<file path="src/rtl/sram_like_arbiter_pkg.sv">
// Shared types for the sram-like arbiter slice: request source tags, request
// field bundle and transfer-size encodings.
package sram_like_pkg;

  typedef enum logic {
    SRC_INST = 1'b0,
    SRC_DATA = 1'b1
  } src_e;

  typedef struct packed {
    logic        wr;
    logic [1:0]  size;
    logic [31:0] addr;
    logic [31:0] wdata;
  } sram_req_t;

  localparam logic [1:0] SIZE_BYTE = 2'd0;
  localparam logic [1:0] SIZE_HALF = 2'd1;
  localparam logic [1:0] SIZE_WORD = 2'd2;

endpackage

</file>
<file path="src/rtl/sram_like_arbiter_src_order_fifo.sv">
// Issue-order FIFO of request sources; the head names the master that owns
// the next returning transaction. DEPTH must be a power of two.
module src_order_fifo
  import sram_like_pkg::*;
#(
  parameter int unsigned DEPTH = 4
) (
  input  logic                     clk,
  input  logic                     rst,
  input  logic                     push,
  input  logic                     pop,
  input  src_e                     src_in,
  output src_e                     head,
  output logic                     full,
  output logic                     empty,
  output logic [$clog2(DEPTH):0]   count
);

  localparam int unsigned PTR_W = $clog2(DEPTH);
  localparam int unsigned CNT_W = PTR_W + 1;

  logic [PTR_W-1:0] wr_ptr_r;
  logic [PTR_W-1:0] rd_ptr_r;
  logic [CNT_W-1:0] count_r;
  src_e             slot_r [DEPTH];
  logic             push_ok_s;
  logic             pop_ok_s;

  // Overflowing pushes and underflowing pops are discarded here as well.
  assign push_ok_s = push & ~full;
  assign pop_ok_s  = pop & ~empty;

  // Pointer, occupancy and slot storage; pointers wrap naturally at DEPTH.
  always_ff @(posedge clk) begin
    if (rst) begin
      wr_ptr_r <= PTR_W'(0);
      rd_ptr_r <= PTR_W'(0);
      count_r  <= CNT_W'(0);
      for (int unsigned i = 0; i < DEPTH; i++) begin
        slot_r[i] <= SRC_INST;
      end
    end else begin
      if (push_ok_s) begin
        slot_r[wr_ptr_r] <= src_in;
        wr_ptr_r         <= wr_ptr_r + PTR_W'(1);
      end
      if (pop_ok_s) begin
        rd_ptr_r <= rd_ptr_r + PTR_W'(1);
      end
      case ({push_ok_s, pop_ok_s})
        2'b10:   count_r <= count_r + CNT_W'(1);
        2'b01:   count_r <= count_r - CNT_W'(1);
        default: count_r <= count_r;
      endcase
    end
  end

  assign head  = slot_r[rd_ptr_r];
  assign full  = (count_r == CNT_W'(DEPTH));
  assign empty = (count_r == CNT_W'(0));
  assign count = count_r;

endmodule

</file>
<file path="src/rtl/sram_like_arbiter.sv">
// Merges the inst and data sram-like masters onto one slave port, routing
// each returning data_ok/rdata back to the master that issued it.
module sram_like_arbiter
  import sram_like_pkg::*;
#(
  parameter int unsigned MAX_OUTSTANDING = 4,
  parameter bit          DATA_PRIORITY   = 1'b1
) (
  input  logic        clk,
  input  logic        rst,
  input  logic        inst_req,
  input  logic        inst_wr,
  input  logic [1:0]  inst_size,
  input  logic [31:0] inst_addr,
  input  logic [31:0] inst_wdata,
  output logic [31:0] inst_rdata,
  output logic        inst_addr_ok,
  output logic        inst_data_ok,
  input  logic        data_req,
  input  logic        data_wr,
  input  logic [1:0]  data_size,
  input  logic [31:0] data_addr,
  input  logic [31:0] data_wdata,
  output logic [31:0] data_rdata,
  output logic        data_addr_ok,
  output logic        data_data_ok,
  output logic        mem_req,
  output logic        mem_wr,
  output logic [1:0]  mem_size,
  output logic [31:0] mem_addr,
  output logic [31:0] mem_wdata,
  input  logic [31:0] mem_rdata,
  input  logic        mem_addr_ok,
  input  logic        mem_data_ok,
  output logic        proto_err
);

  localparam int unsigned CNT_W = $clog2(MAX_OUTSTANDING) + 1;

  logic             lock_r;
  src_e             lock_src_r;
  logic             proto_err_r;
  src_e             grant_src_s;
  logic             granted_req_s;
  sram_req_t        granted_fields_s;
  logic             stall_s;
  logic             mem_req_s;
  logic             accept_s;
  logic             pop_s;
  src_e             fifo_head_s;
  logic             fifo_full_s;
  logic             fifo_empty_s;
  logic [CNT_W-1:0] fifo_count_s;

  // Grant selection, slave handshake pass-through and completion routing.
  always_comb begin
    grant_src_s      = SRC_INST;
    granted_req_s    = 1'b0;
    granted_fields_s = '{wr: inst_wr, size: inst_size, addr: inst_addr, wdata: inst_wdata};
    if (lock_r) begin
      grant_src_s = lock_src_r;
    end else if (DATA_PRIORITY) begin
      grant_src_s = data_req ? SRC_DATA : SRC_INST;
    end else begin
      grant_src_s = inst_req ? SRC_INST : SRC_DATA;
    end
    if (grant_src_s == SRC_DATA) begin
      granted_req_s    = data_req;
      granted_fields_s = '{wr: data_wr, size: data_size, addr: data_addr, wdata: data_wdata};
    end else begin
      granted_req_s    = inst_req;
    end
    // A completion arriving while full does not open a slot in the same cycle.
    stall_s   = fifo_full_s | (fifo_count_s > CNT_W'(MAX_OUTSTANDING));
    mem_req_s = ~rst & ~stall_s & granted_req_s;
    accept_s  = mem_req_s & mem_addr_ok;
    pop_s     = ~rst & mem_data_ok & ~fifo_empty_s;
  end

  // Grant lock holds the chosen master until the slave accepts it.
  always_ff @(posedge clk) begin
    if (rst) begin
      lock_r      <= 1'b0;
      lock_src_r  <= SRC_INST;
      proto_err_r <= 1'b0;
    end else begin
      if (mem_req_s && !mem_addr_ok) begin
        lock_r     <= 1'b1;
        lock_src_r <= grant_src_s;
      end else if (accept_s) begin
        lock_r     <= 1'b0;
      end
      if (mem_data_ok && fifo_empty_s) begin
        proto_err_r <= 1'b1;
      end
    end
  end

  src_order_fifo #(
    .DEPTH (MAX_OUTSTANDING)
  ) u_order (
    .clk    (clk),
    .rst    (rst),
    .push   (accept_s),
    .pop    (pop_s),
    .src_in (grant_src_s),
    .head   (fifo_head_s),
    .full   (fifo_full_s),
    .empty  (fifo_empty_s),
    .count  (fifo_count_s)
  );

  assign mem_req      = mem_req_s;
  assign mem_wr       = granted_fields_s.wr;
  assign mem_size     = granted_fields_s.size;
  assign mem_addr     = granted_fields_s.addr;
  assign mem_wdata    = granted_fields_s.wdata;
  assign inst_addr_ok = accept_s & (grant_src_s == SRC_INST);
  assign data_addr_ok = accept_s & (grant_src_s == SRC_DATA);
  assign inst_data_ok = pop_s & (fifo_head_s == SRC_INST);
  assign data_data_ok = pop_s & (fifo_head_s == SRC_DATA);
  assign inst_rdata   = mem_rdata;
  assign data_rdata   = mem_rdata;
  assign proto_err    = proto_err_r;

endmodule

</file>
<file path="config.mk">
export PLATFORM = asap7
export DESIGN_NAME = sram_like_arbiter
export DESIGN_NICKNAME = d
export VERILOG_FILES = /design/src/rtl/sram_like_arbiter_pkg.sv /design/src/rtl/sram_like_arbiter_src_order_fifo.sv /design/src/rtl/sram_like_arbiter.sv
export SDC_FILE = /design/constraint.sdc
export NUM_CORES = 1
export LEC_CHECK = 0
export BUFFER_PORTS_ARGS = -buffer_cell BUFx2_ASAP7_75t_R
export CORE_UTILIZATION = 30
export CORNER = WC
export DETAILED_ROUTE_END_ITERATION = 12
export GPL_TIMING_DRIVEN = 0
export PLACE_DENSITY = 0.75
export SLEW_MARGIN = 5
export SYNTH_ARGS = -nofsm -noshare
export SYNTH_HDL_FRONTEND = slang
export SYNTH_SLANG_ARGS = --single-unit
</file>
<file path="constraint.sdc">
# times in ps, capacitances in fF
create_clock -name clk -period 510 [get_ports clk]
set_clock_uncertainty 20 [all_clocks]
set_input_delay 0 -clock clk [delete_from_list [all_inputs] [get_ports clk]]
set_output_delay 0 -clock clk [all_outputs]
set_load 0.5 [all_outputs]
</file>
==> impl_metrics.env, run 1 <==
export IMPL_rr_startpoint="lock_r"
export IMPL_path_clk_slew_ps=47
export IMPL_fin_cells=671
export IMPL_min_period_over_period=0.9393
export IMPL_die_h_microns=12.06
export IMPL_mostFrequentLayoutCells="362 x BUFx2, 76 x AND2x2, 76 x AO21x1"
export IMPL_powerDensity_nw_per_um2=2842
export IMPL_startpoint_type="flop"
export IMPL_syn_area_per_cell_sq_um=0.09616
export IMPL_tns_ps=0
export IMPL_place_congestion=0.5492
export IMPL_worst_slew_pin_slew_ps=101.8
export IMPL_ir_drop_mv=0.8501
export IMPL_synthCells=316
export IMPL_htree_levels=1
export IMPL_crit_required_ps=490
export IMPL_drt_iter0_markers=80
export IMPL_crit_chain="INVx2 -> NOR2x1 -> AO21x1 -> BUFx3 -> BUFx2 -> AO21x1 -> BUFx2"
export IMPL_ios=309
export IMPL_cts_made_buffers=3
export IMPL_drive_above_1_share=0.7746
export IMPL_drc=0
export IMPL_p_leak_nw=676.8
export IMPL_cts_tree="built"
export IMPL_r2r_end="u_order.slot_r[2]"
export IMPL_yosysSeqAreaShare=0.1536
export IMPL_setup_violations=0
export IMPL_portBuffers=275
export IMPL_hold_depth=4
export IMPL_gr_total_overflow=0
export IMPL_crit_fanout=10
export IMPL_postPlaceCellArea_sq_um=52.53
export IMPL_grt_usage=0.1039
export IMPL_slew_limit_headroom=0.6818
export IMPL_vias=3924
export IMPL_hold_viol=0
export IMPL_mostFrequentLayoutCell="BUFx2"
export IMPL_ant_nets=0
export IMPL_cap_viol_max_count=0
export IMPL_grt_max_degree=11
export IMPL_period_minus_slack_ps=479.0
export IMPL_status="finished clean"
export IMPL_syn_area_sq_um=30.39
export IMPL_worst_r2r_cell_count=6
export IMPL_yosys_register_bits=16
export IMPL_grt_pass1_vias=3845
export IMPL_nets=772
export IMPL_start_util=0.3129
export IMPL_drt_total_wl_microns=1309
export IMPL_slew_viol_final=0
export IMPL_via_per_inst=5.848
export IMPL_yosys_warnings=1
export IMPL_dpl_hpwl_microns=1185
export IMPL_finalInstanceArea_sq_um=53.17
export IMPL_worstPathArrival_ps=459
export IMPL_clock_latency_ps=66
export IMPL_grt_first_pass_wirelength_microns=1964
export IMPL_wl_per_cell_microns=1.951
export IMPL_criticalPathCategory="flop to primary output"
export IMPL_min_path_type="input port to flop"
export IMPL_die_w_microns=12.06
export IMPL_rsz0062_at_grt="false"
export IMPL_syn_nets=488
export IMPL_whs_endpoint="proto_err"
export IMPL_n_antenna_cell=0
export IMPL_crit_path_max_incr_delay_ps=97
export IMPL_core_area_sq_um=97.10
export IMPL_ys_types=29
export IMPL_fmax_mhz=2088
export IMPL_place_inst=663
export IMPL_root_buffer="BUFx2"
export IMPL_crit_path_end_kind="primary output"
export IMPL_drtPass1Iterations=4
export IMPL_fillerInstances=561
export IMPL_cpMaxStageDelayCell="DFFHQNx1"
export IMPL_die_area_sq_um=145.5
export IMPL_cts_sinks=16
export IMPL_min_from="mem_data_ok"
export IMPL_fp_row_count=36
export IMPL_hold_ws_ps=1.979
export IMPL_clock_path_buffers=2
export IMPL_r2r_setup_slack_ps=109
export IMPL_area_growth_pct=75.00
synthesized netlist by cell type (all sizes together):
library cell  count  area (sq um)
AND2             78         6.940
AND3              4        0.3645
AND4              4        0.4228
AO21             76         6.648
AO211             1        0.2333
AO32              3        0.3499
AOI21             2        0.2333
BUF              83         6.255
DFFHQN           16         4.666
INV              17        0.8602
NAND2             5        0.4957
NAND3             1        0.1604
NOR2              5        0.4374
OA21              4        0.4082
OA211             5        0.5832
OR2               1       0.08748
OR3               5        0.4374
OR4               3        0.3208
XNOR2             2        0.3208
XOR2              1        0.1604
cell type report:
type | count | area (sq um) | area share
multi-input cells | 200 | 18.60 | 0.3499
well taps | 72 | 2.100 | 0.03948
clock buffers | 4 | 0.3353 | 0.006307
flip-flops and latches | 16 | 4.666 | 0.08774
plain buffers | 83 | 6.269 | 0.1179
repair buffers | 279 | 20.34 | 0.3825
inverters | 17 | 0.8602 | 0.01618
power by group:
group	internal (W)	switching, W	total, W
sequential	0.0000324	0.00000207	0.0000345
combinational	0.0000638	0.0000351	0.0000995
clock	0.00000750	0.00000962	0.0000171
total	0.000104	0.0000468	0.000151
per-stage QoR:
| stage | total power, W | setup WS (ps) | utilization |
|---|---|---|---|
| 2_1_floorplan | 0.00008958 | 150.9 | - |
| 3_3_place_gp | 0.0001346 | 102.7 | 0.5410 |
| 3_5_place_dp | 0.0001356 | 95.72 | 0.5410 |
| 4_1_cts | 0.0001523 | 12.67 | 0.5474 |
| 5_1_grt | 0.0001575 | 9.521 | 0.5476 |
| 6_report | 0.0001511 | 30.96 | 0.5476 |
worst max path at each step:
stage | start | endpoint | slack (ps)
6_report | lock_r | mem_addr[6] | 31
5_1_grt | lock_r | mem_addr[3] | 10
4_1_cts | lock_r | mem_addr[6] | 13
3_5_place_dp | lock_r | mem_addr[6] | 96
3_3_place_gp | lock_r | mem_addr[6] | 103
2_1_floorplan | lock_r | u_order.slot_r[2] | 151
per-layer routing:
metal | GRT usage | wire (microns)
M4 | 0.04480 | 171
M2 | 0.2015 | 420
M6 | 0 | 0
M3 | 0.1980 | 551
M5 | 0.06706 | 166
M7 | 0 | 0
repair_timing:
action                                  in CTS  in global routing
endpoints found under the setup margin       0                  3
hold endpoints to repair                    13                  0
hold buffers                                 4                  0
setup buffers                                0                  0
gates resized for setup                      0                  1
worst max-delay path, delay by kind of cell, from the launching register on:
kind	cells	cell delay, ps
buf+inv	4	164
flops	1	97
simple gates	1	29
compound gates	2	100
cell families (layout without fill, tap and decap cells):
logic type                Yosys count  in the layout  synth area share
buffers and inverters             100            383            0.2342
and+or+nand+nor                   106            106            0.3181
DFF                                16             16            0.1536
xor gates and xnor gates            3              3           0.01583
AOI/OAI and AO/OA                  91             91            0.2783
Power figures use the tool's default switching activity.
==> run 2: changes to the inputs <==
Settings changed: CORE_ASPECT_RATIO set to 1.4, SKIP_CTS_REPAIR_TIMING set to 1.
==> run 2 against run 1 <==
Via count down 2.3%. Critical path depth unchanged. Largest power group unchanged. Critical path type unchanged. Final cell count rose by 1.9%. Worst setup slack got worse by 3.0 ps. Routed wire length decreased by 3.4%. Non-clock buffer count unchanged.
==> impl_metrics.env, run 2 (synthesized netlist as in run 1, its figures left out) <==
export IMPL_status="finished clean"
export IMPL_drc=0
export IMPL_grt_first_pass_wirelength_microns=1872
export IMPL_cpMaxStageDelayCell="DFFHQNx1"
export IMPL_path_buf_inv=4
export IMPL_nets=772
export IMPL_portBuffers=275
export IMPL_grt_usage=0.09867
export IMPL_core_area_sq_um=98.43
export IMPL_gr_total_overflow=0
export IMPL_die_h_microns=13.91
export IMPL_grt_pass1_vias=3842
export IMPL_htree_levels=1
export IMPL_vias=3832
export IMPL_cts_tree="built"
export IMPL_crit_path_max_incr_delay_ps=91
export IMPL_slew_viol_final=0
export IMPL_crit_path_end_kind="primary output"
export IMPL_cts_made_buffers=3
export IMPL_worst_slew_pin_slew_ps=107.7
export IMPL_clock_path_buffers=2
export IMPL_die_area_sq_um=146.1
export IMPL_hold_viol=0
export IMPL_die_w_microns=10.51
export IMPL_utilization=0.5439
export IMPL_crit_chain="INVx2 -> NOR2x1 -> AO21x1 -> BUFx2 -> BUFx2 -> AO21x1 -> BUFx2"
export IMPL_powerDensity_nw_per_um2=2814
export IMPL_ios=309
export IMPL_area_growth_pct=76.20
export IMPL_grt_max_degree=11
export IMPL_worst_path_most_repeated_cell="BUFx2"
export IMPL_n_antenna_cell=0
export IMPL_via_per_inst=5.602
export IMPL_crit_fanout=10
export IMPL_dr_wl_m3_microns=544
export IMPL_slew_limit_headroom=0.6635
export IMPL_startpoint_type="flop"
export IMPL_min_path_type="input port to flop"
export IMPL_drt_iter0_markers=18
export IMPL_worstPathArrival_ps=462
export IMPL_fp_row_count=43
export IMPL_drive_above_1_share=0.7742
export IMPL_crit_required_ps=490
export IMPL_mostFrequentLayoutCell="BUFx2"
export IMPL_root_buffer="BUFx4"
export IMPL_cp_top_family="buffers and inverters"
export IMPL_wl_m4_microns=201
export IMPL_criticalPathCategory="flop to primary output"
export IMPL_ant_nets=0
export IMPL_min_period_over_period=0.9451
export IMPL_rsz0062_at_grt="false"
export IMPL_cts_sinks=16
export IMPL_setup_violations=0
export IMPL_hold_ws_ps=4.182
export IMPL_p_leak_nw=676.6
export IMPL_ir_drop_mv=0.9825
export IMPL_period_minus_slack_ps=482.0
export IMPL_wl_per_cell_microns=1.849
export IMPL_m2_length_microns=389
export IMPL_tns_ps=0
export IMPL_drt_total_wl_microns=1265
export IMPL_fmax_mhz=2075
export IMPL_start_util=0.3087
export IMPL_clock_latency_ps=71
export IMPL_drtPass1Iterations=2
export IMPL_cap_viol_max_count=0
export IMPL_dpl_hpwl_microns=1152
export IMPL_path_clk_slew_ps=29
export IMPL_place_congestion=0.5857
export IMPL_mostFrequentLayoutCells="360 x BUFx2, 76 x AND2x2, 76 x AO21x1"
run 2: cell types whose count changed in the layout (fill, tap and decap cells not counted), sizes merged:
cell | previous run | this run
BUF | 366 | 365
run 2: stage by stage:
step / area (sq um) / power [W] / std cells / setup WS (ps)
3_5_place_dp: 52.94 / 0.0001350 / 677 / 101.7
5_1_grt: 53.54 / 0.0001570 / 684 / 1.759
6_report: 53.54 / 0.0001506 / 684 / 28.00
4_1_cts: 53.25 / 0.0001514 / 680 / 19.76
2_1_floorplan: 30.38 / 0.00008958 / 316 / 150.9
3_3_place_gp: 52.94 / 0.0001341 / 677 / 106.1
run 2: where the power goes:
| part | leakage [nW] | internal, W | switching [W] | total (W) |
|---|---|---|---|---|
| clock | 4.95 | 0.00000831 | 0.00000871 | 0.0000170 |
| combinational | 629 | 0.0000637 | 0.0000346 | 0.0000989 |
| sequential | 42.3 | 0.0000326 | 0.00000206 | 0.0000347 |
| total | 677 | 0.000105 | 0.0000454 | 0.000151 |
run 2: final timing paths:
path / from / to / slack (ps) / cells after the start
hold reg to reg: u_order.rd_ptr_r[1] / flop / 78 / 1
setup / recovery: lock_r / mem_addr[8] / 28 / 7
hold / removal: mem_data_ok / proto_err / 4 / 4
setup reg to reg: lock_r / u_order.slot_r[2] / 120 / 6
run 2: worst min-delay path: stages:
cell    delay [ps]
BUFx2           23
BUFx2           32
AND4x1          27
OA21x2          35
run 2: layer usage:
metal,GRT usage,up-vias,share of wire
M3,0.1924,359,0.43
M6,0,0,0
M2,0.1809,1769,0.31
M4,0.05827,165,0.16
M5,0.05400,0,0.10
M1,-,1539,-
M7,0,-,0
run 2: area by class of cell:
type | count | area, sq um
buffer | 83 | 6.255
clock buffer | 3 | 0.3062
fill | 577 | 44.89
inverter | 17 | 0.8602
multi-input combinational | 200 | 18.60
sequential | 16 | 4.666
tap | 86 | 2.508
timing repair buffer | 279 | 20.34
==> run 3: changes to the inputs <==
Settings changed: RECOVER_POWER set to 100.
==> run 3 against run 2 <==
Fmax barely moved. Worst setup slack got worse by 0.21 ps. Total power fell by 0.29%. Sequential power barely moved. Via count barely moved. Largest power group unchanged. Combinational power barely moved. Non-clock buffer count did not move.
==> impl_metrics.env, run 3 (synthesized netlist as in run 1, its figures left out) <==
export IMPL_area_growth_pct=75.62
export IMPL_slew_limit_headroom=0.6854
export IMPL_ios=309
export IMPL_nets=772
export IMPL_worstPathArrival_ps=462
export IMPL_mostFrequentLayoutCells="360 x BUFx2, 78 x AND2x2, 76 x AO21x1"
export IMPL_status="finished clean"
export IMPL_grt_pass1_vias=3842
export IMPL_cts_tree="built"
export IMPL_clock_path_buffers=2
export IMPL_wl_per_cell_microns=1.851
export IMPL_drc=0
export IMPL_fp_row_count=43
export IMPL_htree_levels=1
export IMPL_period_minus_slack_ps=482.2
export IMPL_portBuffers=275
export IMPL_crit_path_end_kind="primary output"
export IMPL_startpoint_type="flop"
export IMPL_grt_max_degree=11
export IMPL_worst_r2r_cell_count=6
export IMPL_grt_first_pass_wirelength_microns=1872
export IMPL_drtPass1Iterations=2
export IMPL_die_h_microns=13.91
export IMPL_hold_viol=0
export IMPL_ant_nets=0
export IMPL_ir_drop_mv=0.9758
export IMPL_dpl_hpwl_microns=1152
export IMPL_finalInstanceArea_sq_um=53.36
export IMPL_setup_violations=0
export IMPL_via_per_inst=5.604
export IMPL_min_path_type="input port to flop"
export IMPL_crit_required_ps=490
export IMPL_drive_above_1_share=0.7726
export IMPL_powerDensity_nw_per_um2=2815
export IMPL_clock_latency_ps=71
export IMPL_r2r_end="u_order.slot_r[2]"
export IMPL_rr_startpoint="lock_r"
export IMPL_cap_viol_max_count=0
export IMPL_worst_slew_pin_slew_ps=100.7
export IMPL_mostFrequentLayoutCell="BUFx2"
export IMPL_min_from="mem_data_ok"
export IMPL_r2r_setup_slack_ps=124
export IMPL_root_buffer="BUFx4"
export IMPL_drt_iter0_markers=21
export IMPL_whs_endpoint="proto_err"
export IMPL_vias=3833
export IMPL_core_area_sq_um=98.43
export IMPL_criticalPathCategory="flop to primary output"
export IMPL_fmax_mhz=2074
export IMPL_place_congestion=0.5857
export IMPL_slew_viol_final=0
export IMPL_die_area_sq_um=146.1
export IMPL_rsz0062_at_grt="false"
export IMPL_p_leak_nw=672.3
export IMPL_gr_total_overflow=0
export IMPL_tns_ps=0
export IMPL_die_w_microns=10.51
export IMPL_n_antenna_cell=0
export IMPL_start_util=0.3087
export IMPL_hold_depth=4
export IMPL_cts_made_buffers=3
export IMPL_drt_total_wl_microns=1266
export IMPL_cts_sinks=16
export IMPL_grt_usage=0.09867
export IMPL_crit_fanout=10
export IMPL_min_period_over_period=0.9455
export IMPL_postPlaceCellArea_sq_um=52.94
export IMPL_path_clk_slew_ps=29
-- run 3: cell types whose count changed in the layout (fill, tap and decap cells not counted) --
cell,delta
AND2x2,+2
AND2x4,-2
NAND2x1,+1
NAND2x2,-1
-- run 3: per-stage QoR --
stage / hold WS, ps / worst slack [ps] / cells / power [W] / util
finish: 4.073 / 27.79 / 684 / 0.0001502 / 0.5421
global route: 5.908 / 1.759 / 684 / 0.0001566 / 0.5421
global placement: -2.564 / 106.1 / 677 / 0.0001341 / 0.5378
floorplan: -4.463 / 150.9 / 316 / 0.00008958 / -
CTS: -82.54 / 19.76 / 680 / 0.0001514 / 0.5410
detailed placement: -2.481 / 101.7 / 677 / 0.0001350 / 0.5378
-- run 3: routing by layer --
metal  part of all wire  wire length, microns  global-route usage  vias to the layer above
M1                    -                     -                   -                     1539
M2                 0.31                   390              0.1809                     1771
M3                 0.43                   546              0.1924                      359
M4                 0.16                   200             0.05827                      164
M5                 0.10                   129             0.05400                        0
M6                    0                     0                   0                        0
M7                    0                     0                   0                        -
-- run 3: report_power, final --
| group | internal, W | total (W) | switching [W] |
|---|---|---|---|
| Combinational | 0.0000635 | 0.0000986 | 0.0000344 |
| Clock | 0.00000831 | 0.0000170 | 0.00000865 |
| Sequential | 0.0000326 | 0.0000347 | 0.00000207 |
| Total | 0.000104 | 0.000150 | 0.0000451 |
-- run 3: cell type report --
type                            count  area [sq um]
Multi-Input combinational cell    200         18.43
Inverter                           17        0.8602
Tap cell                           86         2.508
Clock buffer                        3        0.3062
Fill cell                         576         45.07
Timing Repair Buffer              279         20.34
Sequential cell                    16         4.666
Buffer                             83         6.255
-- run 3: worst max-delay path by stage --
stage | startpoint | endpoint | slack [ps]
final | lock_r | mem_addr[8] | 28
after detailed placement | lock_r | mem_addr[8] | 102
after CTS | lock_r | mem_addr[8] | 20
after floorplan | lock_r | u_order.slot_r[2] | 151
after global routing | lock_r | mem_addr[8] | 2
after global placement | lock_r | mem_addr[8] | 106
-- run 3: worst max-delay path, cell delays in order, from the launching register on --
cell and delay (ps):
DFFHQNx1 90, INVx2 29, NOR2x1 28, AO21x1 58, BUFx2 59, BUFx2 55
AO21x1 39, BUFx2 29
